### src/rtl/ienc_pkg.sv
`default_nettype none
// ============================================================================
// Package     : ienc_pkg
// Description : Shared widths, FIFO entry layout, opcode tables and FSM
//               state encodings for the instruction fetch encoder.
// Revision    : 1.0 - initial release
// ============================================================================
package ienc_pkg;

    localparam int c_opw   = 7;
    localparam int c_oprw  = 25;
    localparam int c_immw  = 32;
    localparam int c_wordw = 32;

    // One buffered instruction: opcode, operand fields, optional immediate.
    typedef struct packed {
        logic [c_opw-1:0]  opecode;
        logic [c_oprw-1:0] oprnd;
        logic [c_immw-1:0] limm;
        logic              limmv;
    } entry_t;

    localparam int c_entw = $bits(entry_t);

    typedef enum logic [1:0] {
        CLS_NORMAL = 2'd0,
        CLS_LIMM   = 2'd1,
        CLS_RSVD   = 2'd2
    } op_class_t;

    // Opcodes that are followed by a 32-bit immediate word.
    localparam logic [c_opw-1:0] c_limm_op0 = 7'd96;
    localparam logic [c_opw-1:0] c_limm_op1 = 7'd97;
    localparam logic [c_opw-1:0] c_limm_op2 = 7'd98;
    localparam logic [c_opw-1:0] c_limm_op3 = 7'd100;
    localparam logic [c_opw-1:0] c_limm_op4 = 7'd101;
    localparam logic [c_opw-1:0] c_limm_op5 = 7'd102;

    // Bit n set means opcode n is reserved.
    localparam logic [127:0] c_rsvd_map = 128'hFF54_B488_3820_0C68_FC42_10C0_18E0_C008;

    // Fetch FSM: expecting an opcode word, or the immediate of a staged LIMM.
    localparam logic [0:0] S_OP  = 1'b0;
    localparam logic [0:0] S_IMM = 1'b1;

endpackage : ienc_pkg
`default_nettype wire

### src/rtl/inst_fetch_encoder_if.sv
`default_nettype none
// ============================================================================
// Interface   : inst_fetch_encoder_if
// Description : Host word input, decode-stage instruction output and error
//               status of the instruction fetch encoder.
// Revision    : 1.0 - initial release
// ============================================================================
interface inst_fetch_encoder_if
    import ienc_pkg::*;
#(
    parameter int ERRW = 8
);
    logic                wvld_i_ienc;
    logic [c_wordw-1:0]  wdat_i_ienc;
    logic                wrdy_o_ienc;
    logic                ivld_o_ienc;
    logic                irdy_i_ienc;
    logic [c_opw-1:0]    opecode_o_ienc;
    logic [c_oprw-1:0]   oprnd_o_ienc;
    logic [c_immw-1:0]   limm_o_ienc;
    logic                limmv_o_ienc;
    logic                err_o_ienc;
    logic [ERRW-1:0]     errcnt_o_ienc;
    logic                clrerr_i_ienc;

    modport master (
        input  wvld_i_ienc, wdat_i_ienc, irdy_i_ienc, clrerr_i_ienc,
        output wrdy_o_ienc, ivld_o_ienc, opecode_o_ienc, oprnd_o_ienc,
               limm_o_ienc, limmv_o_ienc, err_o_ienc, errcnt_o_ienc
    );

    modport slave (
        output wvld_i_ienc, wdat_i_ienc, irdy_i_ienc, clrerr_i_ienc,
        input  wrdy_o_ienc, ivld_o_ienc, opecode_o_ienc, oprnd_o_ienc,
               limm_o_ienc, limmv_o_ienc, err_o_ienc, errcnt_o_ienc
    );

endinterface : inst_fetch_encoder_if
`default_nettype wire

### src/rtl/ienc_fifo.sv
`default_nettype none
// ============================================================================
// Module      : ienc_fifo
// Description : Synchronous FIFO with registered head, occupancy counter and
//               full/empty flags. DEPTH must be a power of two, at least 2.
// Revision    : 1.0 - initial release
// ============================================================================
module ienc_fifo #(
    parameter int DEPTH = 4,
    parameter int WIDTH = 65
) (
    input  wire logic             clk,
    input  wire logic             rst,
    input  wire logic             push,
    input  wire logic [WIDTH-1:0] push_data,
    input  wire logic             pop,
    output logic      [WIDTH-1:0] head,
    output logic                  full,
    output logic                  empty
);
    localparam int              c_aw   = $clog2(DEPTH);
    localparam logic [c_aw:0]   c_full = DEPTH[c_aw:0];

    logic [WIDTH-1:0] r_mem [DEPTH];
    logic [c_aw-1:0]  r_wr_ptr;
    logic [c_aw-1:0]  r_rd_ptr;
    logic [c_aw:0]    r_count;
    logic             w_do_push;
    logic             w_do_pop;

    assign full      = (r_count == c_full);
    assign empty     = (r_count == '0);
    assign w_do_push = push && !full;
    assign w_do_pop  = pop && !empty;
    assign head      = r_mem[r_rd_ptr];

    // Storage, wrapping pointers and occupancy; push+pop leaves count unchanged.
    always_ff @(posedge clk or posedge rst) begin
        if (rst) begin
            for (int i = 0; i < DEPTH; i++) begin
                r_mem[i] <= '0;
            end
            r_wr_ptr <= '0;
            r_rd_ptr <= '0;
            r_count  <= '0;
        end else begin
            if (w_do_push) begin
                r_mem[r_wr_ptr] <= push_data;
                r_wr_ptr        <= r_wr_ptr + 1'b1;
            end
            if (w_do_pop) begin
                r_rd_ptr <= r_rd_ptr + 1'b1;
            end
            case ({w_do_push, w_do_pop})
                2'b10:   r_count <= r_count + 1'b1;
                2'b01:   r_count <= r_count - 1'b1;
                default: r_count <= r_count;
            endcase
        end
    end

endmodule : ienc_fifo
`default_nettype wire

### src/rtl/inst_fetch_encoder.sv
`default_nettype none
// ============================================================================
// Module      : inst_fetch_encoder
// Description : Classifies host instruction words, pairs long-immediate
//               opcodes with their immediate, drops and counts reserved
//               opcodes, and buffers instructions for the decode stage.
// Revision    : 1.0 - initial release
// ============================================================================
module inst_fetch_encoder
    import ienc_pkg::*;
#(
    parameter int DEPTH = 4,
    parameter int ERRW  = 8
) (
    input  wire logic          clk,
    input  wire logic          rst,
    inst_fetch_encoder_if.master bus
);
    logic [0:0]        r_state;
    logic [0:0]        w_next_state;
    logic [c_opw-1:0]  r_stage_op;
    logic [c_oprw-1:0] r_stage_oprnd;
    logic              r_err;
    logic [ERRW-1:0]   r_errcnt;

    logic              w_xfer;
    logic              w_push;
    logic              w_stage_ld;
    logic              w_rsvd_hit;
    logic              w_full;
    logic              w_empty;
    entry_t            w_push_entry;
    entry_t            w_head;
    op_class_t         w_class;
    logic [c_opw-1:0]  w_op;
    logic [c_oprw-1:0] w_oprnd;

    function automatic op_class_t classify(input logic [c_opw-1:0] op);
        if (c_rsvd_map[op]) begin
            return CLS_RSVD;
        end
        case (op)
            c_limm_op0, c_limm_op1, c_limm_op2,
            c_limm_op3, c_limm_op4, c_limm_op5: return CLS_LIMM;
            default:                            return CLS_NORMAL;
        endcase
    endfunction

    assign w_op    = bus.wdat_i_ienc[31:25];
    assign w_oprnd = bus.wdat_i_ienc[24:0];
    assign w_class = classify(w_op);

    // Ready depends only on registered occupancy, never on irdy.
    assign bus.wrdy_o_ienc = !w_full && !rst;
    assign w_xfer          = bus.wvld_i_ienc && bus.wrdy_o_ienc;

    // State register; reset drops any half-assembled LIMM instruction.
    always_ff @(posedge clk or posedge rst) begin
        if (rst) begin
            r_state <= S_OP;
        end else begin
            r_state <= w_next_state;
        end
    end

    // Next state: enter S_IMM on an accepted LIMM opcode, leave on its immediate.
    always_comb begin
        w_next_state = r_state;
        case (r_state)
            S_OP:    if (w_xfer && (w_class == CLS_LIMM)) w_next_state = S_IMM;
            S_IMM:   if (w_xfer) w_next_state = S_OP;
            default: w_next_state = S_OP;
        endcase
    end

    // Per-state actions on a host transfer; the immediate word is never classified.
    always_comb begin
        w_push       = 1'b0;
        w_stage_ld   = 1'b0;
        w_rsvd_hit   = 1'b0;
        w_push_entry = '0;
        if (w_xfer) begin
            case (r_state)
                S_OP: begin
                    case (w_class)
                        CLS_NORMAL: begin
                            w_push               = 1'b1;
                            w_push_entry.opecode = w_op;
                            w_push_entry.oprnd   = w_oprnd;
                        end
                        CLS_LIMM: w_stage_ld = 1'b1;
                        default:  w_rsvd_hit = 1'b1;
                    endcase
                end
                S_IMM: begin
                    w_push               = 1'b1;
                    w_push_entry.opecode = r_stage_op;
                    w_push_entry.oprnd   = r_stage_oprnd;
                    w_push_entry.limm    = bus.wdat_i_ienc;
                    w_push_entry.limmv   = 1'b1;
                end
                default: ;
            endcase
        end
    end

    // Staging register holds a LIMM opcode until its immediate arrives.
    always_ff @(posedge clk or posedge rst) begin
        if (rst) begin
            r_stage_op    <= '0;
            r_stage_oprnd <= '0;
        end else if (w_stage_ld) begin
            r_stage_op    <= w_op;
            r_stage_oprnd <= w_oprnd;
        end
    end

    // Sticky error flag and saturating counter; clear wins over a same-cycle hit.
    always_ff @(posedge clk or posedge rst) begin
        if (rst) begin
            r_err    <= 1'b0;
            r_errcnt <= '0;
        end else if (bus.clrerr_i_ienc) begin
            r_err    <= 1'b0;
            r_errcnt <= '0;
        end else if (w_rsvd_hit) begin
            r_err <= 1'b1;
            if (r_errcnt != '1) begin
                r_errcnt <= r_errcnt + 1'b1;
            end
        end
    end

    ienc_fifo #(
        .DEPTH (DEPTH),
        .WIDTH (c_entw)
    ) u_fifo (
        .clk       (clk),
        .rst       (rst),
        .push      (w_push),
        .push_data (w_push_entry),
        .pop       (bus.irdy_i_ienc),
        .head      (w_head),
        .full      (w_full),
        .empty     (w_empty)
    );

    assign bus.ivld_o_ienc    = !w_empty;
    assign bus.opecode_o_ienc = w_head.opecode;
    assign bus.oprnd_o_ienc   = w_head.oprnd;
    assign bus.limm_o_ienc    = w_head.limm;
    assign bus.limmv_o_ienc   = w_head.limmv;
    assign bus.err_o_ienc     = r_err;
    assign bus.errcnt_o_ienc  = r_errcnt;

endmodule : inst_fetch_encoder
`default_nettype wire

### src/flat_wrapper.sv
// flat-port wrapper written by rule: the top's interface ports become plain ports
module inst_fetch_encoder_flat import ienc_pkg::*;
#(
    parameter int DEPTH = 4,
    parameter int ERRW  = 8
)
  (clk, rst, bus_wvld_i_ienc, bus_wdat_i_ienc, bus_irdy_i_ienc, bus_clrerr_i_ienc, bus_wrdy_o_ienc, bus_ivld_o_ienc, bus_opecode_o_ienc, bus_oprnd_o_ienc, bus_limm_o_ienc, bus_limmv_o_ienc, bus_err_o_ienc, bus_errcnt_o_ienc);
  inst_fetch_encoder_if #(.ERRW(ERRW)) bus_i ();
  input  wire logic clk;
  input  wire logic rst;
  input wire logic [$bits(bus_i.wvld_i_ienc)-1:0] bus_wvld_i_ienc;
  input wire logic [$bits(bus_i.wdat_i_ienc)-1:0] bus_wdat_i_ienc;
  input wire logic [$bits(bus_i.irdy_i_ienc)-1:0] bus_irdy_i_ienc;
  input wire logic [$bits(bus_i.clrerr_i_ienc)-1:0] bus_clrerr_i_ienc;
  output wire logic [$bits(bus_i.wrdy_o_ienc)-1:0] bus_wrdy_o_ienc;
  output wire logic [$bits(bus_i.ivld_o_ienc)-1:0] bus_ivld_o_ienc;
  output wire logic [$bits(bus_i.opecode_o_ienc)-1:0] bus_opecode_o_ienc;
  output wire logic [$bits(bus_i.oprnd_o_ienc)-1:0] bus_oprnd_o_ienc;
  output wire logic [$bits(bus_i.limm_o_ienc)-1:0] bus_limm_o_ienc;
  output wire logic [$bits(bus_i.limmv_o_ienc)-1:0] bus_limmv_o_ienc;
  output wire logic [$bits(bus_i.err_o_ienc)-1:0] bus_err_o_ienc;
  output wire logic [$bits(bus_i.errcnt_o_ienc)-1:0] bus_errcnt_o_ienc;
  assign bus_i.wvld_i_ienc = bus_wvld_i_ienc;
  assign bus_i.wdat_i_ienc = bus_wdat_i_ienc;
  assign bus_i.irdy_i_ienc = bus_irdy_i_ienc;
  assign bus_i.clrerr_i_ienc = bus_clrerr_i_ienc;
  assign bus_wrdy_o_ienc = bus_i.wrdy_o_ienc;
  assign bus_ivld_o_ienc = bus_i.ivld_o_ienc;
  assign bus_opecode_o_ienc = bus_i.opecode_o_ienc;
  assign bus_oprnd_o_ienc = bus_i.oprnd_o_ienc;
  assign bus_limm_o_ienc = bus_i.limm_o_ienc;
  assign bus_limmv_o_ienc = bus_i.limmv_o_ienc;
  assign bus_err_o_ienc = bus_i.err_o_ienc;
  assign bus_errcnt_o_ienc = bus_i.errcnt_o_ienc;
  inst_fetch_encoder #(.DEPTH(DEPTH), .ERRW(ERRW)) u_core (.clk(clk), .rst(rst), .bus(bus_i));
endmodule
### config.mk
export PLATFORM = ihp-sg13g2
export DESIGN_NAME = inst_fetch_encoder_flat
export DESIGN_NICKNAME = d
export VERILOG_FILES = /design/src/rtl/ienc_pkg.sv /design/src/rtl/inst_fetch_encoder_if.sv /design/src/rtl/ienc_fifo.sv /design/src/rtl/inst_fetch_encoder.sv /design/src/flat_wrapper.sv
export SDC_FILE = /design/constraint.sdc
export NUM_CORES = 1
export LEC_CHECK = 0
export BUFFER_PORTS_ARGS = -buffer_cell sg13g2_buf_2
export CAP_MARGIN = 20
export CELL_PAD_IN_SITES_DETAIL_PLACEMENT = 1
export CELL_PAD_IN_SITES_GLOBAL_PLACEMENT = 2
export CORE_ASPECT_RATIO = 1.5
export CORE_MARGIN = 17
export CORE_UTILIZATION = 48
export DETAILED_ROUTE_END_ITERATION = 12
export GPL_ROUTABILITY_DRIVEN = 0
export PLACE_DENSITY_LB_ADDON = 0.1
export SYNTH_ARGS = -nofsm -noshare
export SYNTH_HDL_FRONTEND = slang
export SYNTH_SLANG_ARGS = --single-unit
### constraint.sdc
create_clock -name clk -period 14.3 [get_ports clk]
set_clock_uncertainty 0.2 [all_clocks]
set_input_delay 2.86 -clock clk [delete_from_list [all_inputs] [get_ports clk]]
set_output_delay 2.86 -clock clk [all_outputs]
set_load 0.005 [all_outputs]
Yosys cells after proc, flatten, opt, wreduce, memory -nomap -nowiden:

Memories as Yosys holds them, arrays and structs flattened.
Index checks and enable logic that the tools add are counted.

* add/subtract/negate cells: 5
* reduce and logical (&&, ||, !) cells: 17
* multiplexer cells: 33
* equal/unequal tests: 11
* $lt $le $gt $ge: 4
* bitwise logic cells: 3

Operators by type and width (number)
* 260-bit bitwise mux: 1
* 65-bit 2-to-1 mux: 4
* 65-bit binary-select mux with 2-bit select: 1
* 65-bit demux with 2-bit select: 1
* 32-bit one-hot mux with 2 select lines: 1
* 7-bit == test (second input constant): 6
* 33-bit 2-to-1 mux: 1
* 32-bit 2-to-1 mux: 1
* 8-bit 2-to-1 mux: 3
* 1-bit 2-to-1 mux: 15
* 8-bit by 1-bit adder with 8-bit output (second input constant): 1
* 7-bit by 8-bit < comparator with 1-bit output (second input constant): 1
* 8-bit != test (second input constant): 1
* 3-bit greater-or-equal comparator (second input constant): 2
* 1-bit logical AND: 6
* 2-bit NOT with 3-bit output: 2
* 3-bit one-hot mux with 2 select lines: 1
* 2-bit nonzero test: 3
* 6-bit OR reduction: 1
* 2-bit by 1-bit adder with 2-bit output (second input constant): 2
* 2-bit by 1-bit == test with 1-bit output (second input constant): 2
* 2-bit 2-to-1 mux: 2
* 1-bit one-hot mux with 2 select lines: 2
* 3-bit by 1-bit adder with 3-bit output (second input constant): 1
* 10 further kinds: 12

* input port bits: 37
* memories kept: 1
* output and inout bits: 76
* bits in registers: 309
* logic and storage cells: 86
* ROM bits: 128

Memories
* (name not given): words 128, width 1, read ports 1, clocked after memory_dff 0, write ports 0, RTL line inst_fetch_encoder.sv:39 `if (c_rsvd_map[op]) begin`

Logic depth before layout (Yosys ltp):

Gate-level depths: netlist of run 1.

* depth after elaboration: 11
* depth in mapped cells: 12
* mapped depth without buffers: 7

Modules after synthesis:

Synthesis of run 1 repeated with hierarchy kept, for this count alone.

* cell total of the unflattened synthesis: 999
* area, all modules: 26321.5 um^2

By module, submodules not included
* ienc_fifo: area an instance 21493.4 um^2, cells each 683, instances 1
* inst_fetch_encoder: area an instance 4828.1 um^2, cells each 316, instances 1

Worst setup path after synthesis of run 1:

No wires, ideal clock.

* kind: input to output
* start: in rst
* end: out bus_wrdy_o_ienc
* path buffers: 0
* arrival time: 2.942 ns
* path slack: 8.298 ns
* stages: 1
* cell sequence: a21oi_2

* cells in the longest elaborated chain, start to end: 2

RTL lines
* start: declaration: RTL line flat_wrapper.sv:10 `input wire logic rst;`
* 1-bit zero test: RTL line inst_fetch_encoder.sv:54 `assign bus.wrdy_o_ienc = !w_full && !rst;`
* 1-bit logical AND: RTL line inst_fetch_encoder.sv:54
* end: declaration: RTL line flat_wrapper.sv:15 `output wire logic [$bits(bus_i.wrdy_o_ienc)-1:0] bus_wrdy_o_ienc;`

No other way between the ends.

Worst setup path after layout of run 1:

Same ends and word-level chain as after synthesis.

==> metrics.log, run 1 <==
INFO  metric multi_input_area = 0.009752 mm^2
INFO  metric detail_route.wirelength = between 40000 and 50000 um
INFO  metric clkTransAtPathRegs = 20 ps
INFO  metric maxClockFrequency = 161.3 MHz
INFO  metric final_min_period_over_clock_period = 43.35%
INFO  metric buffer_cell_driving_the_clock_tree_root = sg13g2_buf_16
INFO  metric start_util = between 40% and 50%
INFO  metric worst_setup_sp_type = input port
INFO  metric final_period_minus_worst_setup_slack = 6199 ps
INFO  metric tritoncts.num_buffers = 48
INFO  metric post-cts-setup-buffer-count = 0
INFO  metric hpwl = about 37000 um
INFO  metric grt_max_degree = 9
INFO  metric drt.antenna.violating_nets = 0
INFO  metric r2r_setup_slack = 11400 ps
INFO  metric clockPowerShare = 28.3%
INFO  metric setup-violations-final = 0
INFO  metric timing.final.hold_violations = 0
INFO  metric crit_path_top_delay_cell = sg13g2_buf_2
INFO  metric die_area = ~0.07 mm^2
INFO  metric antenna_violations_before_repair = 0
INFO  metric worst-setup-path-type = in -> out
INFO  metric floorplan.core_area = 0.05389 mm^2
INFO  metric crit_path_cell_trace = buf_2 -> a21oi_2 -> buf_2
INFO  metric power_report.internal_total = 2.198 mW
INFO  metric dp_cells = roughly 1200
INFO  metric track_usage = 9.064%
INFO  metric numPortBuffers = roughly 110
INFO  metric tapcell.inserted = 0
INFO  metric die_width = 224.7 um
INFO  metric total_power = around 2.7 mW
INFO  metric grt-ovfl-total = 0
INFO  metric num-fill-cells = between 3000 and 4000
INFO  metric headroom_to_the_max_slew_limit = 71.46%
INFO  metric rows = between 70 and 80
INFO  metric post_route_cells_drive_above_1_share = 13.49%
INFO  metric synth_sequential_area_ratio = 57.84%
INFO  metric crit_path_max_incr_delay = 110 ps
INFO  metric vias_per_instance = around 7
INFO  metric timing.max_cap.violations = 0
INFO  metric drc_errors = 0
INFO  metric layout.cells.non_filler = 1260
INFO  metric layout.cells.most_common = sg13g2_dfrbpq_1
INFO  metric cp_common_cell = sg13g2_buf_2
INFO  metric status = completed
INFO  metric clock-sinks = 309
INFO  metric cts_tree = built
INFO  metric dieHeight = between 300 and 400 um
INFO  metric mappedNetlistNets = 1069
INFO  metric combinational_cell_fraction_of_total_power = around a fifth
INFO  metric post_synth_instance_area = 0.02617 mm^2
INFO  metric synth-warning-count = 1
INFO  metric post_cts_resized = 0
INFO  metric min-delay-path-class = reg -> reg
INFO  metric io-pin-count = 113
INFO  metric timing.setup.tns = 0 ps
INFO  metric slew_violations = 0
INFO  metric ys_seq_elements = 309
INFO  metric ir_drop = about 1.3 mV
INFO  metric routed_len_inst = 38.84 um
INFO  metric worstPathMaxFanout = 5
INFO  metric max_slew.worst_pin.slew = 715.5 ps
INFO  metric first_global_vias = 10140
INFO  metric grt_setup_unrepaired = no
INFO  metric clock_latency = 270 ps
INFO  metric area_delta_synth_final = 12.43%
INFO  metric cts_max_path_buffers = 3
INFO  metric cp.arrival = 3140 ps
INFO  metric drv_fanout = 0
INFO  metric synth.avg_cell_area = 25.36 um^2
INFO  metric drt-initial-drc-count = between 300 and 400
INFO  metric final_net_count = 1297
INFO  metric sequential_fraction_of_design_power = 52.8%
INFO  metric static-leakage-power = 1642 nW
INFO  metric regArea = 0.01514 mm^2
INFO  metric swShare = ~18%
INFO  metric endpoint_kind = output pin
INFO  metric critPathRequiredTime = between 10000 and 15000 ps
INFO  metric first_pass_grt_wire_length = 75460 um
INFO  metric cts.htree.levels = 3
INFO  metric insertedDiodeCount = 0
INFO  metric drt_pass1_iterations = 4
INFO  metric final_cell_mix = 309 x sg13g2_dfrbpq_1, 263 x sg13g2_mux2_1, 145 x sg13g2_buf_1
INFO  metric hold_buffers = 0
INFO  metric power-per-cell-area = 91.21 mW/mm^2
INFO  metric synth_cell_types = 32
INFO  metric syn_inst = between 1000 and 1500
INFO  metric power.net_switching = about 0.48 mW
INFO  metric vias = 8794
==> routing by layer <==
metal | vias up | GRT usage (%) | wire length, um
Metal1 | 4504 | - | -
Metal4 | 0 | 0 | 274
Metal3 | 36 | 13.77 | 20970
Metal5 | - | 0 | 0
Metal2 | 4254 | 23.57 | 27700
==> stage by stage <==
stage | util [%] | cell area [um^2] | hold WS, ps | setup WS, ps
after floorplan | - | 26170 | 54.53 | 5823
after global placement | 50.43 | 27180 | 65.36 | 8098
after detailed placement | 50.43 | 27180 | 67.49 | 8092
after CTS | 54.60 | 29420 | 75.35 | 8093
after global routing | 54.60 | 29420 | 84.66 | 8068
final | 54.60 | 29420 | 72.68 | 8101
==> cells in the mapped netlist <==
cell type	n	area share, %
sg13g2_dfrbpq_1	309	58
sg13g2_mux2_1	263	18
sg13g2_nand2_1	76	2.1
sg13g2_o21ai_1	75	2.6
sg13g2_mux4_1	65	9.5
sg13g2_inv_1	39	0.81
sg13g2_nor3_1	38	1.3
sg13g2_buf_1	35	0.97
sg13g2_buf_8	24	2.2
sg13g2_nor2_1	14	0.39
sg13g2_buf_4	11	0.61
sg13g2_a21oi_1	9	0.31
sg13g2_buf_2	9	0.31
sg13g2_and2_1	8	0.28
sg13g2_nand3_1	7	0.24
sg13g2_nand2b_1	6	0.21
sg13g2_nor2b_1	5	0.17
sg13g2_xnor2_1	5	0.28
sg13g2_nand3b_1	4	0.19
sg13g2_nand4_1	4	0.17
sg13g2_or3_1	4	0.19
sg13g2_a21o_1	3	0.15
sg13g2_a221oi_1	3	0.17
sg13g2_nor3_2	3	0.19
sg13g2_nor4_1	3	0.12
sg13g2_and4_1	2	0.11
sg13g2_nor2_2	2	0.083
sg13g2_or4_1	2	0.11
sg13g2_a21oi_2	1	0.055
sg13g2_a22oi_1	1	0.041
sg13g2_inv_2	1	0.028
sg13g2_nor4_2	1	0.083
==> sequential cells by signal (all words and copies together), names as in the netlist <==
signal	cells
u_core.bus.err_o_ienc	1
u_core.bus.errcnt_o_ienc	8
u_core.r_stage_op	7
u_core.r_stage_oprnd	25
u_core.r_state	1
u_core.u_fifo.r_count	3
u_core.u_fifo.r_mem	260
u_core.u_fifo.r_rd_ptr	2
u_core.u_fifo.r_wr_ptr	2
==> final timing paths <==
path,startpoint,cells after the start,end
setup / recovery,rst,3,bus_wrdy_o_ienc
hold / removal,u_core.r_stage_op[4]$_DFFE_PP0P_,1,u_core.r_stage_op[4]$_DFFE_PP0P_
setup reg to reg,u_core.u_fifo.r_count[1]$_DFFE_PP0P_,10,u_core.u_fifo.r_mem[47]$_DFFE_PP0P_
hold reg to reg,u_core.r_stage_op[4]$_DFFE_PP0P_,1,u_core.r_stage_op[4]$_DFFE_PP0P_
max in group asynchronous,rst,8,u_core.u_fifo.r_mem[76]$_DFFE_PP0P_
min in group asynchronous,rst,3,u_core.u_fifo.r_count[2]$_DFFE_PP0P_
==> power groups by stage <==
stage               combinational, mW  sequential (mW)  clock [mW]
finish                          0.506             1.42       0.760
global route                    0.541             1.43       0.795
CTS                             0.514             1.42       0.764
detailed placement              0.513             1.43           0
global placement                0.510             1.43           0
floorplan                       0.419             1.43           0
==> worst max-delay path: cells and delay by family <==
kind | cells | cell delay, ps
AOI/OAI and AO/OA | 1 | 100
buffers and inverters | 2 | 180
==> cell type report <==
cell class	count	area share, %
multi-input cells	604	33.14
clock buffers	50	7.634
repair buffers	257	7.030
inverters	40	0.7461
flip-flops and latches	309	51.45
==> logic make-up after synthesis <==
| kind of cell | synth area share (%) |
|---|---|
| flip-flops | 57.84 |
| AO/OA/AOI/OAI | 3.321 |
| AND/OR/NAND/NOR | 5.969 |
| XOR/XNOR | 0.2773 |
| buffers and inverters | 4.895 |
| multiplexers | 27.70 |
(Power assumes the default switching activity.)
==> run 2: changes to the inputs <==
--- a/config.mk
+++ b/config.mk
@@ -5,13 +5,14 @@
 export SDC_FILE = /design/constraint.sdc
 export NUM_CORES = 1
 export LEC_CHECK = 0
+export ABC_AREA = 1
 export BUFFER_PORTS_ARGS = -buffer_cell sg13g2_buf_2
 export CAP_MARGIN = 20
 export CELL_PAD_IN_SITES_DETAIL_PLACEMENT = 1
 export CELL_PAD_IN_SITES_GLOBAL_PLACEMENT = 2
 export CORE_ASPECT_RATIO = 1.5
 export CORE_MARGIN = 17
-export CORE_UTILIZATION = 48
+export CORE_UTILIZATION = 40
 export DETAILED_ROUTE_END_ITERATION = 12
 export GPL_ROUTABILITY_DRIVEN = 0
 export PLACE_DENSITY_LB_ADDON = 0.1
==> constraint.sdc (replaced) <==
create_clock -name clk -period 6.3 [get_ports clk]
set_clock_uncertainty 0.2 [all_clocks]
set_input_delay 1.26 -clock clk [delete_from_list [all_inputs] [get_ports clk]]
set_output_delay 1.26 -clock clk [all_outputs]
set_load 0.005 [all_outputs]
==> run 2 against run 1 <==
Net effect: global-route usage grew 0.32 points; flip-flop and latch count unchanged; clock power increased by 130%; wire length is 26% higher.
==> metrics.log, run 2 <==
INFO  metric yosys-top-cells-count = 460 x sg13g2_nand2_1, 309 x sg13g2_dfrbpq_1, 293 x sg13g2_o21ai_1, 141 x sg13g2_a21oi_1, 96 x sg13g2_a22oi_1 (was 309 x sg13g2_dfrbpq_1, 263 x sg13g2_mux2_1, 76 x sg13g2_nand2_1, 75 x sg13g2_o21ai_1, 65 x sg13g2_mux4_1)
INFO  metric drc_errors = 0 (unchanged)
INFO  metric r2r_setup_slack = 3700 ps (was 11400 ps)
INFO  metric die_area = 0.08669 mm^2 (was 0.07188 mm^2)
INFO  metric dpl_worst_slack = 2458 ps (was 8092 ps)
INFO  metric post-cts-setup-buffer-count = 0 (unchanged)
INFO  metric num-fill-cells = 4515 (was 3054)
INFO  metric slew_violations = 0 (unchanged)
INFO  metric worst_setup_sp_type = input port (unchanged)
INFO  metric cts_tree = built (unchanged)
INFO  metric ir_drop = 6.373 mV (was 1.342 mV)
INFO  metric dieHeight = 352.2 um (was 320.0 um)
INFO  metric grt_busiest_layer = Metal2 (unchanged)
INFO  metric synth_top_area_cell = sg13g2_dfrbpq_1 (unchanged)
INFO  metric grt.metal3_usage = 13.96% (was 13.77%)
INFO  metric total_power = 5.899 mW (was 2.684 mW)
INFO  metric die_width = 246.1 um (was 224.7 um)
INFO  metric power-per-cell-area = 196.6 mW/mm^2 (was 91.21 mW/mm^2)
INFO  metric worst-setup-path-type = in -> reg (was in -> out)
INFO  metric min-delay-path-class = reg -> reg (unchanged)
INFO  metric area_delta_synth_final = 11.13% (was 12.43%)
INFO  metric final_period_minus_worst_setup_slack = 3502 ps
INFO  metric final_cell_mix = 460 x sg13g2_nand2_1, 309 x sg13g2_dfrbpq_1, 293 x sg13g2_o21ai_1 (was 309 x sg13g2_dfrbpq_1, 263 x sg13g2_mux2_1, 145 x sg13g2_buf_1)
INFO  metric gr-usage-metal4 = 0% (unchanged)
INFO  metric ys_seq_elements = 309 (unchanged)
INFO  metric mappedNetlistNets = 1689 (was 1069)
INFO  metric synth_most_common_cell = sg13g2_nand2_1 (was sg13g2_dfrbpq_1)
INFO  metric synth.avg_cell_area = 16.34 um^2 (was 25.36 um^2)
INFO  metric clkTransAtPathRegs = 30 ps (was 20 ps)
INFO  metric insertedDiodeCount = 0 (unchanged)
INFO  metric synth_area_leaders = sg13g2_dfrbpq_1 56%, sg13g2_nand2_1 12%, sg13g2_o21ai_1 9.8% (was sg13g2_dfrbpq_1 58%, sg13g2_mux2_1 18%, sg13g2_mux4_1 9.5%)
INFO  metric cts_max_path_buffers = 3 (unchanged)
INFO  metric grt-ovfl-total = 0 (unchanged)
INFO  metric clock_latency = 270 ps (about the same)
INFO  metric routed_len_inst = 32.44 um (was 38.84 um)
INFO  metric setup-violations-final = 0 (unchanged)
INFO  metric vias_per_instance = 6.431 (was 6.979)
INFO  metric numPortBuffers = 112 (unchanged)
INFO  metric largest_reg_flops = 260 (unchanged)
INFO  metric endpoint_kind = register (was output pin)
INFO  metric first_global_vias = 13150 (was 10140)
INFO  metric registers.top_by_ff_count = u_core.u_fifo.r_mem (unchanged)
INFO  metric final_net_count = 1944 (was 1297)
INFO  metric final_min_period_over_clock_period = 55.58%
INFO  metric cts.htree.levels = 3 (unchanged)
INFO  metric post_route_cells_drive_above_1_share = 9.754% (was 13.49%)
INFO  metric drv_fanout = 0 (unchanged)
INFO  metric tapcell.inserted = 0 (unchanged)
INFO  metric max_slew.worst_pin.slew = 424.4 ps (was 715.5 ps)
INFO  metric placed_cell_area = 0.02776 mm^2 (was 0.02718 mm^2)
INFO  metric timing.final.hold_violations = 0 (unchanged)
INFO  metric drt-initial-drc-count = 468 (was 330)
INFO  metric critPathRequiredTime = 6240 ps (was 11240 ps)
INFO  metric holdCritStartpoint = u_core.r_stage_op[6]$_DFFE_PP0P_ (was u_core.r_stage_op[4]$_DFFE_PP0P_)
INFO  metric start_util = 40.66% (was 48.57%)
INFO  metric antenna_violations_before_repair = 0 (unchanged)
INFO  metric maxClockFrequency = between 200 and 300 MHz
INFO  metric hpwl = 48370 um (was 36560 um)
INFO  metric drt_pass1_iterations = 4 (unchanged)
INFO  metric grt_max_degree = 9 (unchanged)
INFO  metric min_delay_path_depth = 1 (unchanged)
INFO  metric headroom_to_the_max_slew_limit = 83.07% (was 71.46%)
INFO  metric drt.antenna.violating_nets = 0 (unchanged)
INFO  metric post_synth_instance_area = 0.02700 mm^2 (was 0.02617 mm^2)
INFO  metric layout.cells.most_common = sg13g2_nand2_1 (was sg13g2_dfrbpq_1)
INFO  metric grt.metal2_usage = 24.85% (was 23.57%)
INFO  metric grt_setup_unrepaired = no (unchanged)
INFO  metric stdcell_area = 0.03000 mm^2 (was 0.02942 mm^2)
INFO  metric timing.setup.tns = 0 ps (unchanged)
INFO  metric worstReg2RegStart = u_core.u_fifo.r_count[0]$_DFFE_PP0P_ (was u_core.u_fifo.r_count[1]$_DFFE_PP0P_)
INFO  metric status = completed (unchanged)
INFO  metric fin_worst_hold_slack = 80.59 ps (was 72.68 ps)
INFO  metric static-leakage-power = 2276 nW (was 1642 nW)
INFO  metric r2r.worst_path.cells = 13 (was 10)
INFO  metric synth-warning-count = 1 (unchanged)
INFO  metric first_pass_grt_wire_length = 94230 um (was 75460 um)
INFO  metric hold_buffers = 0 (unchanged)
INFO  metric rows = 83 (was 75)
INFO  metric clock-sinks = 309 (unchanged)
INFO  metric synth-main-ff-cell = sg13g2_dfrbpq_1 (unchanged)
INFO  metric tritoncts.num_buffers = 48 (unchanged)
INFO  metric post_cts_resized = 0 (unchanged)
INFO  metric cp.arrival = 3440 ps (was 3140 ps)
INFO  metric syn_inst = 1652 (was 1032)
INFO  metric timing.max_cap.violations = 0 (unchanged)
INFO  metric floorplan.core_area = 0.06641 mm^2 (was 0.05389 mm^2)
INFO  metric worst_r2r_endpoint = u_core.u_fifo.r_mem[221]$_DFFE_PP0P_ (was u_core.u_fifo.r_mem[47]$_DFFE_PP0P_)
INFO  metric worstHoldEndpoint = u_core.r_stage_op[6]$_DFFE_PP0P_ (was u_core.r_stage_op[4]$_DFFE_PP0P_)
INFO  metric synthDominantCellAreaShare = 56.07% (was 57.84%)
INFO  metric detail_route.wirelength = 61860 um (was 48940 um)
INFO  metric final_critical_path_setup_slack = 2798 ps (was 8101 ps)
INFO  metric track_usage = 9.387% (was 9.064%)
INFO  metric synth_cell_types = 29 (was 32)
INFO  metric worstPathMaxFanout = 8 (was 5)
INFO  metric io-pin-count = 113 (unchanged)
INFO  metric buffer_cell_driving_the_clock_tree_root = sg13g2_buf_16 (unchanged)
INFO  metric vias = 12260 (was 8794)
INFO  metric synth_sequential_area_ratio = 56.07% (was 57.84%)
## run 2: cell types whose count changed after synthesis, moves of 23 or more
cell	before	now
sg13g2_mux4_1	65	0
sg13g2_buf_1	35	58
sg13g2_nand2_1	76	460
sg13g2_mux2_1	263	1
sg13g2_inv_1	39	88
sg13g2_o21ai_1	75	293
sg13g2_a22oi_1	1	96
sg13g2_nor3_1	38	3
sg13g2_a21oi_1	9	141
sg13g2_nor2_1	14	77
## run 2: cells by family after synthesis
group / count (synthesis) / synth area share, %
flops: 309 / 56.07
xor+xnor: 6 / 0.3226
mux: 1 / 0.06721
simple gates: 583 / 16.13
compound gates: 532 / 18.54
buf+inv: 221 / 8.865
## run 2: layout make-up
cell class                      instances  area (um^2)  area share (%)
Timing Repair Buffer                  334         2627           8.756
Inverter                               92        524.4           1.748
Clock buffer                           50         2246           7.486
Multi-Input combinational cell       1122         9469           31.56
Sequential cell                       309        15140           50.45
## run 2: metrics by stage
| step | util, % | instances |
|---|---|---|
| 2_1_floorplan | - | 1652 |
| 3_3_place_gp | 41.80 | 1857 |
| 3_5_place_dp | 41.80 | 1857 |
| 4_1_cts | 45.18 | 1907 |
| 5_1_grt | 45.18 | 1907 |
| 6_report | 45.18 | 1907 |
## run 2: critical path: stages
cell	delay (ps)
sg13g2_buf_2	130
sg13g2_inv_8	40
sg13g2_buf_1	130
sg13g2_nand2_1	50
sg13g2_nand2_1	60
sg13g2_nand2_1	60
sg13g2_nand2_1	50
sg13g2_nand3_1	40
sg13g2_nand3_1	120
sg13g2_nand2_2	70
sg13g2_nand2_2	100
sg13g2_nand2_2	70
sg13g2_nand3_1	340
sg13g2_buf_1	230
sg13g2_buf_1	120
sg13g2_buf_1	150
sg13g2_buf_1	160
sg13g2_buf_1	160
sg13g2_o21ai_1	110
## run 2: worst max path at each step
stage | start | endpoint | slack, ps | cells past startpoint
2_1_floorplan | rst | u_core.bus.err_o_ienc$_DFFE_PP0P_ | 2000 | 1
3_3_place_gp | bus_wdat_i_ienc[28] | u_core.u_fifo.r_mem[232]$_DFFE_PP0P_ | 2610 | 19
3_5_place_dp | bus_wdat_i_ienc[28] | u_core.u_fifo.r_mem[229]$_DFFE_PP0P_ | 2460 | 19
4_1_cts | bus_wdat_i_ienc[28] | u_core.u_fifo.r_mem[221]$_DFFE_PP0P_ | 2790 | 19
5_1_grt | bus_wdat_i_ienc[28] | u_core.u_fifo.r_mem[229]$_DFFE_PP0P_ | 2550 | 19
6_report | bus_wdat_i_ienc[28] | u_core.u_fifo.r_mem[221]$_DFFE_PP0P_ | 2800 | 19
## run 2: per-layer routing
layer,vias up,wire (um)
Metal2,5901,35200
Metal4,2,552
Metal3,82,26100
Metal1,6279,-
Metal5,-,0
## run 2: where the power goes
part           internal, mW  switching, mW  total [mW]
Clock                  1.14          0.599        1.74
Sequential             3.00         0.0903        3.09
Combinational         0.363          0.705        1.07
Total                  4.50           1.39        5.90
==> run 3: changes to the inputs <==
==> constraint.sdc (replaced) <==
create_clock -name clk -period 3.57 [get_ports clk]
set_clock_uncertainty 0.2 [all_clocks]
set_input_delay 0.714 -clock clk [delete_from_list [all_inputs] [get_ports clk]]
set_output_delay 0.714 -clock clk [all_outputs]
set_load 0.005 [all_outputs]
==> run 3 against run 2 <==
Net effect: hold slack gained 2.4 ps; final area grew 0.40%; via count grew 0.77%; sequential power grew 76%; clock power grew 77%; core utilization grew 0.18 points; critical path type unchanged; largest power group unchanged.
==> metrics.log, run 3 (synthesized netlist as in run 2, its figures left out) <==
INFO  metric cts.htree.levels = 3 (unchanged)
INFO  metric die_area = 0.08669 mm^2 (unchanged)
INFO  metric ir_drop = 10.10 mV (was 6.373 mV)
INFO  metric maxClockFrequency = ~350 MHz
INFO  metric tritoncts.num_buffers = 48 (unchanged)
INFO  metric max_slew.worst_pin.slew = 615.9 ps (was 424.4 ps)
INFO  metric hold_buffers = 0 (unchanged)
INFO  metric num-fill-cells = 4527 (was 4515)
INFO  metric first_pass_grt_wire_length = 95900 um (was 94230 um)
INFO  metric dpl_worst_slack = 375.2 ps (was 2458 ps)
INFO  metric layout.cells.most_common = sg13g2_nand2_1 (unchanged)
INFO  metric buffer_cell_driving_the_clock_tree_root = sg13g2_buf_16 (unchanged)
INFO  metric final_min_period_over_clock_period = 80.35%
INFO  metric endpoint_kind = register (unchanged)
INFO  metric hpwl = 48480 um (was 48370 um)
INFO  metric final_period_minus_worst_setup_slack = 2868 ps
INFO  metric vias_per_instance = 6.447 (was 6.431)
INFO  metric detail_route.wirelength = 62680 um (was 61860 um)
INFO  metric cts_tree = built (unchanged)
INFO  metric worst_setup_sp_type = input port (unchanged)
INFO  metric track_usage = 9.567% (was 9.387%)
INFO  metric clkTransAtPathRegs = 20 ps (was 30 ps)
INFO  metric registers.top_by_ff_count = u_core.u_fifo.r_mem (unchanged)
INFO  metric area_delta_synth_final = 11.57% (was 11.13%)
INFO  metric die_width = 246.1 um (unchanged)
INFO  metric power.net_switching = 2.467 mW (was 1.395 mW)
INFO  metric power_report.internal_total = 7.960 mW (was 4.503 mW)
INFO  metric insertedDiodeCount = 0 (unchanged)
INFO  metric post_cts_resized = 0 (unchanged)
INFO  metric rows = 83 (unchanged)
INFO  metric routed_len_inst = 32.70 um (was 32.44 um)
INFO  metric cts_max_path_buffers = 3 (unchanged)
INFO  metric sequential_fraction_of_design_power = 52.2% (was 52.3%)
INFO  metric status = completed (unchanged)
INFO  metric grt_setup_unrepaired = no (unchanged)
INFO  metric grt_max_degree = 9 (unchanged)
INFO  metric grt-ovfl-total = 0 (unchanged)
INFO  metric worst-setup-path-type = in -> reg (unchanged)
INFO  metric antenna_violations_before_repair = 0 (unchanged)
INFO  metric multi_input_area = 0.009469 mm^2 (unchanged)
INFO  metric timing.max_cap.violations = 0 (unchanged)
INFO  metric io-pin-count = 113 (unchanged)
INFO  metric power-per-cell-area = 346.2 mW/mm^2 (was 196.6 mW/mm^2)
INFO  metric static-leakage-power = 2268 nW (was 2276 nW)
INFO  metric final_critical_path_setup_slack = 701.7 ps (was 2798 ps)
INFO  metric tapcell.inserted = 0 (unchanged)
INFO  metric largest_reg_flops = 260 (unchanged)
INFO  metric post-cts-setup-buffer-count = 0 (unchanged)
INFO  metric min-delay-path-class = reg -> reg (unchanged)
INFO  metric critPathRequiredTime = 3520 ps (was 6240 ps)
INFO  metric combinational_cell_fraction_of_total_power = 18.3% (was 18.1%)
INFO  metric drc_errors = 0 (unchanged)
INFO  metric drt_pass1_iterations = 4 (unchanged)
INFO  metric final_net_count = 1954 (was 1944)
INFO  metric slew_violations = 0 (unchanged)
INFO  metric timing.final.hold_violations = 0 (unchanged)
INFO  metric first_global_vias = 13210 (was 13150)
INFO  metric vias = 12360 (was 12260)
INFO  metric setup-violations-final = 0 (unchanged)
INFO  metric numPortBuffers = 112 (unchanged)
INFO  metric clockPowerShare = 29.5% (was 29.6%)
INFO  metric dieHeight = 352.2 um (unchanged)
INFO  metric worstPathMaxFanout = 8 (unchanged)
INFO  metric headroom_to_the_max_slew_limit = 75.44% (was 83.07%)
INFO  metric cp.arrival = 2810 ps (was 3440 ps)
INFO  metric clock_latency = 270 ps (about the same)
INFO  metric floorplan.core_area = 0.06641 mm^2 (unchanged)
INFO  metric regArea = 0.01514 mm^2 (unchanged)
INFO  metric clock-sinks = 309 (unchanged)
INFO  metric drt.antenna.violating_nets = 0 (unchanged)
INFO  metric start_util = 40.66% (unchanged)
INFO  metric final_cell_mix = 460 x sg13g2_nand2_1, 309 x sg13g2_dfrbpq_1, 293 x sg13g2_o21ai_1 (unchanged)
INFO  metric swShare = 23.66% (was 23.64%)
INFO  metric drt-initial-drc-count = 493 (was 468)
INFO  metric post_route_cells_drive_above_1_share = 10.38% (was 9.754%)
INFO  metric timing.setup.tns = 0 ps (unchanged)
INFO  metric drv_fanout = 0 (unchanged)
==> run 3: changes by cell type in the layout (fill, tap and decap cells not counted), sizes merged <==
| cell | change |
|---|---|
| buf | +10 |
==> run 3: path summary, 6_finish.rpt <==
path,to,cells past startpoint,start,slack (ps)
setup / recovery,u_core.u_fifo.r_mem[207]$_DFFE_PP0P_,18,bus_wdat_i_ienc[28],700
hold / removal,u_core.r_stage_op[4]$_DFFE_PP0P_,1,u_core.r_stage_op[4]$_DFFE_PP0P_,80
setup reg to reg,u_core.u_fifo.r_mem[207]$_DFFE_PP0P_,13,u_core.u_fifo.r_count[0]$_DFFE_PP0P_,1020
hold reg to reg,u_core.r_stage_op[4]$_DFFE_PP0P_,1,u_core.r_stage_op[4]$_DFFE_PP0P_,80
max in group asynchronous,u_core.u_fifo.r_mem[244]$_DFFE_PP0P_,6,rst,1680
min in group asynchronous,u_core.r_stage_oprnd[17]$_DFFE_PP0P_,2,rst,500
==> run 3: layout make-up <==
type / count / share of cell area (%)
timing repair buffer: 344 / 9.107
sequential: 309 / 50.25
clock buffer: 50 / 7.456
multi-input combinational: 1122 / 31.43
inverter: 92 / 1.753
==> run 3: metrics by stage <==
stage                     instance area, um^2  instances  hold WS, ps  utilization (%)  power, mW
after floorplan                         27010       1652        56.08                -      6.579
after global routing                    30120       1917        96.62            45.36      10.89
final                                   30120       1917        83.00            45.36      10.43
after CTS                               30120       1917        85.01            45.36      10.51
after detailed placement                27880       1867        77.83            41.98      7.437
after global placement                  27870       1866        74.63            41.97      7.413
==> run 3: critical path: stages <==
cell and delay [ps]:
sg13g2_buf_2 130, sg13g2_inv_8 40, sg13g2_buf_1 140, sg13g2_nand2_1 70, sg13g2_nand2_1 80, sg13g2_nand2_1 60
sg13g2_nand2_1 50, sg13g2_nand3_1 50, sg13g2_nand3_1 110, sg13g2_nand2_2 70, sg13g2_nand2_2 100, sg13g2_nand2_2 70
sg13g2_nand3_1 500, sg13g2_buf_8 230, sg13g2_buf_2 90, sg13g2_buf_1 140, sg13g2_buf_1 100, sg13g2_o21ai_1 70
==> run 3: power groups by stage <==
stage	sequential, mW	clock (mW)	combinational (mW)
finish	5.44	3.08	1.91
global route	5.47	3.23	2.18
CTS	5.44	3.10	1.97
detailed placement	5.48	0	1.96
global placement	5.48	0	1.94
floorplan	5.43	0	1.15
==> run 3: routing by layer <==
layer | vias up | routed length (um) | track usage [%]
Metal4 | 0 | 812 | 0
Metal3 | 132 | 26620 | 14.28
Metal5 | - | 0 | 0
Metal2 | 5929 | 35250 | 25.26
Metal1 | 6298 | - | -
